## src/rtl/mem_arb_pkg.sv

```systemverilog
// ============================================================================
//  Module      : mem_arb_pkg
//  Description : Shared types and constants for the unified memory-port
//                arbiter (state encoding, grant IDs, instruction width).
//  Revision    : 1.0  initial release
// ============================================================================
`default_nettype none

package mem_arb_pkg;

    typedef enum logic [1:0] {
        IDLE   = 2'd0,
        BUSY_I = 2'd1,
        BUSY_D = 2'd2,
        RESP   = 2'd3
    } arb_state_t;

    localparam logic GNT_INST = 1'b0;
    localparam logic GNT_DATA = 1'b1;

    localparam int INST_W = 32;

endpackage

`default_nettype wire

```

## src/rtl/mem_port_arbiter_rr_arbiter2.sv

```systemverilog
// ============================================================================
//  Module      : rr_arbiter2
//  Description : Two-way round-robin picker. On a tie the requester that was
//                not granted last wins; otherwise the sole requester wins.
//  Revision    : 1.0  initial release
// ============================================================================
`default_nettype none

module rr_arbiter2
    import mem_arb_pkg::*;
(
    input  logic [1:0] req,       // [GNT_INST] = fetch, [GNT_DATA] = data
    input  logic       last,      // grant ID of the previous winner
    output logic       grant_id,
    output logic       any
);

    // Pick a winner: alternate on a tie, otherwise serve whoever is asking
    always_comb begin
        any      = |req;
        grant_id = GNT_INST;
        if (req == 2'b11) begin
            grant_id = ~last;
        end else if (req[GNT_DATA]) begin
            grant_id = GNT_DATA;
        end
    end

endmodule

`default_nettype wire

```

## src/rtl/mem_port_arbiter.sv

```systemverilog
// ============================================================================
//  Module      : mem_port_arbiter
//  Description : Shares one memory port between instruction fetch and data
//                access. One transaction at a time over req/ack, round-robin
//                on ties, with a timeout abort against a silent memory.
//  Revision    : 1.0  initial release
// ============================================================================
`default_nettype none

module mem_port_arbiter #(
    parameter int ADDR_W  = 64,
    parameter int DATA_W  = 64,   // must be 64
    parameter int TIMEOUT = 255   // must be >= 1
) (
    input  logic              clk,
    input  logic              rst,
    // instruction-fetch requester
    input  logic              inst_req,
    input  logic [ADDR_W-1:0] inst_addr,
    output logic [31:0]       inst_rdata,
    output logic              inst_valid,
    output logic              inst_err,
    // data requester
    input  logic              data_req,
    input  logic              data_we,
    input  logic [ADDR_W-1:0] data_addr,
    input  logic [DATA_W-1:0] data_wdata,
    output logic [DATA_W-1:0] data_rdata,
    output logic              data_valid,
    output logic              data_err,
    // memory port
    output logic              mem_req,
    output logic              mem_we,
    output logic [ADDR_W-1:0] mem_addr,
    output logic [DATA_W-1:0] mem_wdata,
    input  logic [DATA_W-1:0] mem_rdata,
    input  logic              mem_ack
);
    import mem_arb_pkg::*;

    localparam int CNT_W = $clog2(TIMEOUT + 1);
    // Value the counter holds on the busy edge that exhausts the budget
    localparam logic [CNT_W-1:0] CNT_LAST = CNT_W'(TIMEOUT - 1);

    arb_state_t       state;
    logic             last_grant;
    logic [CNT_W-1:0] cnt;
    logic             grant_id;
    logic             any_req;

    // Sub-word byte offsets never reach the memory port
    logic unused_addr_bits;
    assign unused_addr_bits = ^{inst_addr[1:0], data_addr[2:0]};

    rr_arbiter2 u_rr (
        .req      ({data_req, inst_req}),
        .last     (last_grant),
        .grant_id (grant_id),
        .any      (any_req)
    );

    // Transaction FSM: grant, wait for ack or timeout, one-cycle response
    always_ff @(posedge clk or posedge rst) begin
        if (rst) begin
            state      <= IDLE;
            last_grant <= GNT_INST;
            cnt        <= '0;
            mem_req    <= 1'b0;
            mem_we     <= 1'b0;
            mem_addr   <= '0;
            mem_wdata  <= '0;
            inst_rdata <= '0;
            inst_valid <= 1'b0;
            inst_err   <= 1'b0;
            data_rdata <= '0;
            data_valid <= 1'b0;
            data_err   <= 1'b0;
        end else begin
            case (state)
                IDLE: begin
                    if (any_req) begin
                        mem_req    <= 1'b1;
                        last_grant <= grant_id;
                        cnt        <= '0;
                        if (grant_id == GNT_DATA) begin
                            mem_addr  <= {data_addr[ADDR_W-1:3], 3'b000};
                            mem_we    <= data_we;
                            mem_wdata <= data_wdata;
                            state     <= BUSY_D;
                        end else begin
                            mem_addr  <= {inst_addr[ADDR_W-1:3], 3'b000};
                            mem_we    <= 1'b0;
                            mem_wdata <= '0;
                            state     <= BUSY_I;
                        end
                    end
                end
                BUSY_I, BUSY_D: begin
                    // An ack always beats a coincident timeout
                    if (mem_ack) begin
                        mem_req <= 1'b0;
                        state   <= RESP;
                        if (state == BUSY_I) begin
                            inst_valid <= 1'b1;
                            inst_err   <= 1'b0;
                            inst_rdata <= inst_addr[2] ? mem_rdata[63:32]
                                                       : mem_rdata[31:0];
                        end else begin
                            data_valid <= 1'b1;
                            data_err   <= 1'b0;
                            data_rdata <= mem_we ? '0 : mem_rdata;
                        end
                    end else if (cnt == CNT_LAST) begin
                        mem_req <= 1'b0;
                        state   <= RESP;
                        if (state == BUSY_I) begin
                            inst_valid <= 1'b1;
                            inst_err   <= 1'b1;
                            inst_rdata <= '1;
                        end else begin
                            data_valid <= 1'b1;
                            data_err   <= 1'b1;
                            data_rdata <= '1;
                        end
                    end else begin
                        cnt <= cnt + CNT_W'(1);
                    end
                end
                RESP: begin
                    inst_valid <= 1'b0;
                    inst_err   <= 1'b0;
                    data_valid <= 1'b0;
                    data_err   <= 1'b0;
                    state      <= IDLE;
                end
                default: state <= IDLE;
            endcase
        end
    end

endmodule

`default_nettype wire

```

## config.mk

```make
export PLATFORM = ihp-sg13g2
export DESIGN_NAME = mem_port_arbiter
export DESIGN_NICKNAME = d
export VERILOG_FILES = /design/src/rtl/mem_arb_pkg.sv /design/src/rtl/mem_port_arbiter_rr_arbiter2.sv /design/src/rtl/mem_port_arbiter.sv
export SDC_FILE = /design/constraint.sdc
export NUM_CORES = 1
export LEC_CHECK = 0
export BUFFER_PORTS_ARGS = -buffer_cell sg13g2_buf_2
export CORE_MARGIN = 20
export CORE_UTILIZATION = 50
export CTS_CLUSTER_SIZE = 6
export DETAILED_ROUTE_END_ITERATION = 10
export GPL_TIMING_DRIVEN = 0
export PLACE_DENSITY = 0.81
export RECOVER_POWER = 100
export SYNTH_ARGS = -nofsm -noshare
export SYNTH_HDL_FRONTEND = slang
export SYNTH_SLANG_ARGS = --single-unit
```

## constraint.sdc

```tcl
create_clock -name clk -period 5.9 [get_ports clk]
set_input_delay 1.18 -clock clk [delete_from_list [all_inputs] [get_ports clk]]
set_output_delay 1.18 -clock clk [all_outputs]
set_load 0.1 [all_outputs]
```

==> results.json, run 1 <==
{
  "status": "completed",
  "io_pins": 492,
  "ys_ff_latch": 238,
  "required_ps": 6070,
  "ys_types": 26,
  "place_congestion": 0.627,
  "diodes": 0,
  "fin_ws_ps": 3400,
  "die_h_um": 238,
  "cts.sinks": 238,
  "place_inst": 1611,
  "wl_um": 56700,
  "drv_fanout": 0,
  "tapCellCount": 0,
  "max_freq_mhz": 400,
  "worst_setup_path_start_kind": "primary input",
  "crit_type": "primary input to register",
  "synth.avg_cell_area_um2": 19.2,
  "rows": 51,
  "finalSetupTns_ps": 0,
  "drv_cap": 0,
  "skew_ps": 7.18,
  "cts_setup_buffers": 0,
  "min_path_type": "register to register",
  "synth.yosys.seq_area_share": 0.593,
  "use_metal2": 0.321,
  "end_kind": "register",
  "cts.path.max_buffers": 3,
  "fin_nets": 1924,
  "post-synth-top-area-cell": "dfrbpq_1",
  "htreeDepth": 3,
  "max-slew-margin-rel": 0.810,
  "fin_area_mm2": 0.0260,
  "synth_warnings": 1,
  "route.detailed.drc": 0,
  "hold_buffers": 0,
  "synth_common_cells": "dfrbpq_1 (238), inv_1 (170), a21oi_1 (128), mux2_1 (122), nand2_1 (75)",
  "yosysMostFrequentCell": "dfrbpq_1",
  "antenna_found_initial": 0,
  "worstPathMaxFanout": 8,
  "vdd_drop_max_mv": 5.23,
  "grt_max_degree": 9,
  "viasPerCell": 5.87,
  "global_route.overflow_total": 0,
  "dp_slack_ps": 3080,
  "initial_core_util": 0.516,
  "synth_ff_type": "dfrbpq_1",
  "grt_use_metal3": 0.199,
  "drtIter0Drc": 653,
  "period_share": 0.423,
  "die_x_um": 238,
  "rsz0062_at_grt": "no",
  "antenna_left": 0,
  "cts_resized": 0,
  "die_area_mm2": 0.0568,
  "synth_area_mm2": 0.0197,
  "grtUsageTotal": 0.128,
  "cp_data_arrival_time_ps": 2670,
  "coreArea_mm2": 0.0381,
  "numCtsBuffers": 49,
  "utilization": 0.682,
  "busiest_layer": "Metal2",
  "dr.pass1.iters": 5,
  "syn_to_final_growth_pct": 32.3,
  "grt_pass1_wl_um": 82000,
  "finalSetupViolations": 0,
  "syn_inst": 1022,
  "drive_gt1_frac": 0.194,
  "wl_per_cell_um": 34.1,
  "p_leak_nw": 945,
  "synthTopCellsByArea": "dfrbpq_1 (59%), mux2_1 (11%), a21oi_1 (5.9%), inv_1 (4.7%), o21ai_1 (3.4%)",
  "worst_pin_slew_ps": 476,
  "path_clk_slew_ps": 20,
  "drv_slew": 0,
  "port_buffers": 481,
  "dpl_cell_area_mm2": 0.0248,
  "routed-via-count": 9758,
  "clock_latency_ps": 300,
  "hold_violations": 0,
  "holdWs_ps": 279,
  "grt_pass1_vias": 10200,
  "synth_top_area_frac": 0.593,
  "final_cells": 1661,
  "finalPower_mw": 8.87,
  "min_period_ps": 2500,
  "use_metal4": 0.00319,
  "cts-root-buf": "buf_8",
  "p_per_area_mw_per_mm2": 341,
  "cts_tree": "built",
  "dpl.hpwl_um": 47000
}
[routing by layer]
| metal | wire (um) | part of all wire |
|---|---|---|
| Metal3 | 24700 | 0.44 |
| Metal4 | 1860 | 0.033 |
| Metal2 | 30100 | 0.53 |
| Metal5 | 39 | 0.00069 |
[cells in the final DEF (no fill, tap or decap)]
cell | synthesis | routed
buf_1 | 43 | 403
buf_2 | 11 | 254
dfrbpq_1 | 238 | 238
inv_1 | 170 | 170
a21oi_1 | 128 | 152
mux2_1 | 122 | 122
nand2_1 | 75 | 75
o21ai_1 | 74 | 74
buf_16 | 5 | 41
nor2b_1 | 35 | 35
a22oi_1 | 33 | 33
a21oi_2 | 38 | 14
buf_8 | 4 | 9
nor2_1 | 8 | 8
nand3_1 | 6 | 6
xnor2_1 | 5 | 5
or2_1 | 5 | 5
buf_4 | 11 | 3
tielo | 1 | 3
nand2b_1 | 2 | 2
or3_1 | 2 | 2
nor4_1 | 2 | 2
and2_1 | 1 | 1
nor4_2 | 1 | 1
nor3_1 | 1 | 1
or4_1 | 1 | 1
inv_2 | 0 | 1
[cell type report]
cell class	instances	area [um^2]
tie cells	3	21.8
multi-input cells	539	6040
fillers	1874	12100
inverters	170	925
repair buffers	587	4720
clock inverters	1	7.26
clock buffers	49	2030
plain buffers	74	599
flip-flops and latches	238	11700
[registers in the layout, indices dropped and copies added (netlist names)]
| signal | flops |
|---|---|
| data_rdata | 64 |
| state | 2 |
| mem_req | 1 |
| inst_valid | 1 |
| mem_we | 1 |
| last_grant | 1 |
| mem_addr | 61 |
| inst_rdata | 32 |
| data_err | 1 |
| mem_wdata | 64 |
| cnt | 8 |
| inst_err | 1 |
| data_valid | 1 |
[kinds of logic (layout without fill, tap and decap cells)]
logic type      Yosys count  after routing  synth area share
mux                     122            122             0.113
buf+inv                 244            881            0.0925
compound gates          273            273             0.140
xor+xnor                  5              5           0.00369
other cells               1              3          0.000369
simple gates            139            139            0.0580
flops                   238            238             0.593
[path summary, 6_finish.rpt]
path / to / startpoint / slack (ps) / cells after the start
worst min-delay path: mem_wdata[7]$_DFFE_PP0P_ / mem_wdata[7]$_DFFE_PP0P_ / 280 / 2
min in group asynchronous: inst_rdata[22]$_DFFE_PP0P_ / rst / 1440 / 4
worst max register to register: data_rdata[32]$_DFFE_PP0P_ / cnt[4]$_DFFE_PP0P_ / 4000 / 9
worst min register to register: mem_wdata[7]$_DFFE_PP0P_ / mem_wdata[7]$_DFFE_PP0P_ / 280 / 2
worst max-delay path: data_rdata[32]$_DFFE_PP0P_ / mem_ack / 3400 / 9
max in group asynchronous: data_rdata[57]$_DFFE_PP0P_ / rst / 3570 / 7
[worst max-delay path: stages]
cell     delay [ps]
buf_1            70
buf_1           140
o21ai_1         120
buf_1           140
buf_1           180
buf_1           240
buf_1           210
buf_1           260
a21oi_1         120
[power by group]
| part | internal (mW) | switching [mW] |
|---|---|---|
| sequential | 3.15 | 0.222 |
| clock | 1.09 | 0.510 |
| combinational | 0.721 | 3.18 |
| total | 4.96 | 3.91 |
No activity file was read; power rests on OpenSTA's default activity.
==> inputs of run 2 (changes only) <==
ABC_AREA = 1   (was not set)
CORE_UTILIZATION = 44   (was 50)
PLACE_DENSITY = 0.76   (was 0.81)
clock period = 2.2 ns   (was 5.9 ns; I/O delays follow)
==> results.json, run 2 <==
{
  "vdd_drop_max_mv": 13.5,
  "clock_latency_ps": 300,
  "rsz0062_at_grt": "no",
  "synth_area_mm2": 0.0192,
  "drv_cap": 0,
  "dr.pass1.iters": 4,
  "grt_max_degree": 9,
  "hold_buffers": 0,
  "final_cell_mix": "buf_1 (418), buf_2 (257), inv_1 (242), dfrbpq_1 (238), nand2_1 (234)",
  "synthTopCellsByArea": "dfrbpq_1 (61%), nand2_1 (8.8%), a22oi_1 (8.7%), inv_1 (6.9%), a21oi_1 (4.7%)",
  "drv_fanout": 0,
  "place_congestion": 0.669,
  "cp_slowest_cell": "buf_1",
  "power.switching_mw": 10.5,
  "max_freq_mhz": 508,
  "path_cells": "buf_4, nor2_1, nor2b_1, buf_1, inv_4, buf_1, nor2_2, buf_8, buf_1, buf_8, buf_1, nand2_1, o21ai_1",
  "min_path_type": "register to register",
  "die_area_mm2": 0.0621,
  "end_kind": "register",
  "cts_setup_buffers": 0,
  "global_route.overflow_total": 0,
  "worst_setup_path_start_kind": "register",
  "initial_core_util": 0.451,
  "worstPathMaxFanout": 8,
  "die_h_um": 249,
  "synth_warnings": 1,
  "synth_top_area_frac": 0.606,
  "fin_area_mm2": 0.0260,
  "mostFrequentLayoutCell": "buf_1",
  "synth.yosys.seq_area_share": 0.606,
  "skew_ps": 6.87,
  "syn_to_final_growth_pct": 35.3,
  "p_clk_frac": 0.183,
  "seqPwrFrac": 0.382,
  "min_period_ps": 1970,
  "tapCellCount": 0,
  "port_buffers": 481,
  "cts_tree": "built",
  "reg2reg_slack_ps": 230,
  "dpl_cell_area_mm2": 0.0245,
  "drv_slew": 0,
  "cts_resized": 0,
  "p_sw_frac": 0.449,
  "p_leak_nw": 1200,
  "die_x_um": 249,
  "cts.sinks": 238,
  "cp_top_family": "buffers and inverters",
  "drtIter0Drc": 672,
  "place_inst": 1789,
  "syn_inst": 1189,
  "crit_type": "register to register",
  "routed-via-count": 10800,
  "rr_worst_depth": 13,
  "final_cells": 1839,
  "ys_types": 20,
  "finalPower_mw": 23.5,
  "period_share": 0.894,
  "route.detailed.drc": 0,
  "yosysMostFrequentCell": "inv_1",
  "grtUsageTotal": 0.128,
  "coreArea_mm2": 0.0426,
  "required_ps": 2370,
  "grt_pass1_vias": 11000,
  "synth_ff_type": "dfrbpq_1",
  "p_int_mw": 13.0,
  "fin_nets": 2102,
  "worstSetupStartpoint": "state[0]$_DFFE_PP0P_",
  "reg.largest.list": "data_rdata (64), mem_wdata (64), mem_addr (61)",
  "grt_pass1_wl_um": 87700,
  "p_per_area_mw_per_mm2": 903,
  "finalSetupViolations": 0,
  "antenna_found_initial": 0,
  "wl_um": 61600,
  "viasPerCell": 5.90,
  "wl_per_cell_um": 33.5,
  "hold_violations": 0,
  "cp.buffers_inverters": 8,
  "path_clk_slew_ps": 20,
  "synth_common_cells": "inv_1 (243), dfrbpq_1 (238), nand2_1 (234), a22oi_1 (154), a21oi_1 (100)",
  "worst_pin_slew_ps": 501,
  "worstSetupEndpoint": "mem_wdata[19]$_DFFE_PP0P_",
  "ys_ff_latch": 238,
  "dpl.hpwl_um": 51000,
  "diodes": 0,
  "slowest_delay_ps": 230,
  "post-synth-top-area-cell": "dfrbpq_1",
  "numCtsBuffers": 49,
  "synth.avg_cell_area_um2": 16.2,
  "cp_data_arrival_time_ps": 2140,
  "htreeDepth": 3,
  "p_comb_frac": 0.435,
  "reg2reg_from": "state[0]$_DFFE_PP0P_",
  "cp_common_cell": "buf_1",
  "io_pins": 492,
  "cts-root-buf": "buf_8",
  "regToRegEndpoint": "mem_wdata[19]$_DFFE_PP0P_",
  "status": "completed",
  "worst-path-stages": 13,
  "drive_gt1_frac": 0.171,
  "rows": 54,
  "cts.path.max_buffers": 3,
  "max-slew-margin-rel": 0.800,
  "antenna_left": 0,
  "fillers": 2295
}
[run 2: worst min path at each step]
stage	cells after the start	slack, ps	to	start
finish	2	290	data_rdata[30]$_DFFE_PP0P_	data_rdata[30]$_DFFE_PP0P_
global route	3	260	mem_wdata[32]$_DFFE_PP0P_	data_wdata[32]
CTS	3	280	mem_wdata[32]$_DFFE_PP0P_	data_wdata[32]
detailed placement	2	280	data_rdata[18]$_DFFE_PP0P_	data_rdata[18]$_DFFE_PP0P_
global placement	2	280	data_rdata[54]$_DFFE_PP0P_	data_rdata[54]$_DFFE_PP0P_
floorplan	2	280	cnt[2]$_DFFE_PP0P_	cnt[2]$_DFFE_PP0P_
[run 2: metal layers]
metal	global-route usage	wire, um
Metal5	0	10
Metal3	0.211	29300
Metal2	0.305	28600
Metal4	0.00473	3670
[run 2: logic make-up after synthesis]
family                 count (synthesis)  synth area share
AO/OA/AOI/OAI                        334             0.172
buffers and inverters                326             0.107
AND/OR/NAND/NOR                      289             0.114
flip-flops                           238             0.606
XOR/XNOR                               1          0.000755
other                                  1          0.000377
[run 2: final cells by class]
class / instances / area, um^2 / area share
Clock buffer: 49 / 2030 / 0.0778
Buffer: 82 / 675 / 0.0259
Inverter: 244 / 1340 / 0.0514
Sequential cell: 238 / 11700 / 0.448
Tie cell: 3 / 21.8 / 0.000836
Multi-Input combinational cell: 624 / 5510 / 0.212
Timing Repair Buffer: 598 / 4800 / 0.184
Clock inverter: 1 / 7.26 / 0.000279
[run 2: power by group through the flow]
stage	Sequential [mW]	Combinational, mW	Clock, mW
3_5_place_dp	9.00	10.7	0
2_1_floorplan	15.0	1.94	0
3_3_place_gp	8.99	10.3	0
4_1_cts	9.00	10.7	4.31
6_report	8.99	10.2	4.31
5_1_grt	9.11	10.7	4.48
[run 2: worst reg2reg max path, stage delays in order (launching register included)]
cell and delay [ps]:
dfrbpq_1 170, buf_4 90, nor2_1 130, nor2b_1 130
buf_1 130, inv_4 40, buf_1 170, nor2_2 150
buf_8 110, buf_1 230, buf_8 150, buf_1 180
nand2_1 110, o21ai_1 60
[run 2: per-stage QoR]
| stage | hold WS [ps] | setup TNS, ps | setup slack (ps) | utilization |
|---|---|---|---|---|
| floorplan | 282 | 0 | 505 | - |
| global placement | 277 | -7160 | -91.2 | 0.554 |
| detailed placement | 279 | 0 | 155 | 0.574 |
| CTS | 279 | 0 | 282 | 0.622 |
| global route | 264 | 0 | 94.0 | 0.611 |
| finish | 286 | 0 | 233 | 0.611 |
==> inputs of run 3 (changes only) <==
GPL_TIMING_DRIVEN = not set   (was 0)
PLACE_DENSITY = 0.78   (was 0.76)
==> results.json, run 3 (synthesis gave the netlist of run 2 again) <==
{
  "die_x_um": 249,
  "drtIter0Drc": 745,
  "cp_data_arrival_time_ps": 1780,
  "required_ps": 2340,
  "grt_max_degree": 9,
  "die_area_mm2": 0.0621,
  "reg2reg_slack_ps": 560,
  "slowest_delay_ps": 250,
  "fin_area_mm2": 0.0257,
  "drv_cap": 0,
  "antenna_found_initial": 0,
  "finalPower_mw": 23.3,
  "path_cells": "nor2_1, nor2b_1, inv_4, nor2_1, buf_1, buf_1, nand2_1, o21ai_1",
  "worst_pin_slew_ps": 486,
  "initial_core_util": 0.451,
  "fillers": 2303,
  "routed-via-count": 10500,
  "utilization": 0.603,
  "place_inst": 1750,
  "cts.path.max_buffers": 3,
  "p_sw_frac": 0.446,
  "grt_pass1_vias": 10500,
  "die_h_um": 249,
  "reg2reg_from": "state[0]$_DFFE_PP0P_",
  "wl_um": 56400,
  "numCtsBuffers": 49,
  "seqCellArea_mm2": 0.0117,
  "hold_violations": 0,
  "drv_fanout": 0,
  "drive_gt1_frac": 0.174,
  "hold-path-endpoint": "data_rdata[24]$_DFFE_PP0P_",
  "hold_buffers": 0,
  "cts.sinks": 238,
  "worstPathMaxFanout": 8,
  "antenna_left": 0,
  "p_clk_frac": 0.185,
  "crit_type": "register to register",
  "cts_resized": 0,
  "dpl.hpwl_um": 46600,
  "skew_ps": 9.06,
  "syn_to_final_growth_pct": 33.5,
  "final_cells": 1800,
  "viasPerCell": 5.84,
  "max-slew-margin-rel": 0.806,
  "rr_worst_depth": 8,
  "diodes": 0,
  "coreArea_mm2": 0.0426,
  "hp-start": "data_rdata[24]$_DFFE_PP0P_",
  "place_congestion": 0.670,
  "whs_path_depth": 2,
  "grtUsageTotal": 0.116,
  "vdd_drop_max_mv": 19.7,
  "p_comb_frac": 0.427,
  "drv_slew": 0,
  "multi_input_area_mm2": 0.00551,
  "clock_latency_ps": 300,
  "reg.largest.list": "data_rdata (64), mem_wdata (64), mem_addr (61)",
  "min_period_ps": 1640,
  "dr.pass1.iters": 5,
  "wl_per_cell_um": 31.3,
  "min_path_type": "register to register",
  "grt_pass1_wl_um": 80900,
  "cts_setup_buffers": 0,
  "cp_slowest_cell": "buf_1",
  "finalSetupViolations": 0,
  "cts_tree": "built",
  "power.switching_mw": 10.4,
  "worst_setup_path_start_kind": "register",
  "regToRegEndpoint": "mem_wdata[14]$_DFFE_PP0P_",
  "rows": 54,
  "port_buffers": 483,
  "max_freq_mhz": 611,
  "seqPwrFrac": 0.388,
  "mostFrequentLayoutCell": "buf_1",
  "cts-root-buf": "buf_8",
  "io_pins": 492,
  "path_clk_slew_ps": 20,
  "global_route.overflow_total": 0,
  "htreeDepth": 3,
  "p_per_area_mw_per_mm2": 906,
  "finalSetupTns_ps": 0,
  "end_kind": "register",
  "dpl_cell_area_mm2": 0.0241,
  "p_int_mw": 12.9,
  "rsz0062_at_grt": "no",
  "p_leak_nw": 1220,
  "fin_nets": 2063,
  "route.detailed.drc": 0,
  "final_cell_mix": "buf_1 (379), buf_2 (261), inv_1 (243), dfrbpq_1 (238), nand2_1 (234)",
  "status": "completed",
  "tapCellCount": 0,
  "period_share": 0.743
}
## run 3: changes by cell type in the layout (fill, tap and decap cells not counted)
cell / delta
buf_1: -39
buf_2: +4
inv_4: -1
inv_1: +1
nor2_2: -1
buf_8: -4
nor2_1: +1
## run 3: worst max path at each step
| stage | startpoint | endpoint | slack [ps] | depth (start not counted) |
|---|---|---|---|---|
| floorplan | rst | cnt[0]$_DFFE_PP0P_ | 500 | 1 |
| global placement | inst_req | mem_addr[47]$_DFFE_PP0P_ | 440 | 10 |
| CTS | state[0]$_DFFE_PP0P_ | mem_addr[45]$_DFFE_PP0P_ | 610 | 9 |
| global route | state[0]$_DFFE_PP0P_ | mem_addr[45]$_DFFE_PP0P_ | 390 | 9 |
| detailed placement | inst_req | mem_addr[47]$_DFFE_PP0P_ | 400 | 10 |
| finish | state[0]$_DFFE_PP0P_ | mem_wdata[14]$_DFFE_PP0P_ | 560 | 8 |
## run 3: per-layer routing
metal | up-vias | global-route usage | wire [um]
Metal1 | 5237 | - | -
Metal2 | 4905 | 0.278 | 26600
Metal3 | 360 | 0.194 | 27100
Metal4 | 12 | 0.00240 | 2660
Metal5 | - | 0 | 52
## run 3: stage by stage
stage	hold slack, ps	worst slack [ps]
floorplan	282	505
CTS	266	611
detailed placement	280	398
global route	267	389
global placement	276	443
finish	287	565
## run 3: power by group through the flow
stage               clock, mW  sequential, mW  combinational (mW)
global route             4.47            9.16                10.4
CTS                      4.32            9.05                10.4
floorplan                   0            15.0                1.94
finish                   4.29            9.03                9.95
detailed placement          0            9.06                10.4
global placement            0            9.02                10.2
## run 3: critical path, delay by kind of cell, from the launching register on
kind,cells,cell delay (ps)
AND/OR/NAND/NOR,4,690
flip-flops,1,230
buffers and inverters,3,490
AO/OA/AOI/OAI,1,70
## run 3: cell type report
cell class / count / area share
inverter: 244 / 0.0519
tie: 3 / 0.000848
timing repair buffer: 641 / 0.200
clock buffer: 49 / 0.0789
multi-input combinational: 624 / 0.214
clock inverter: 1 / 0.000283
sequential: 238 / 0.454
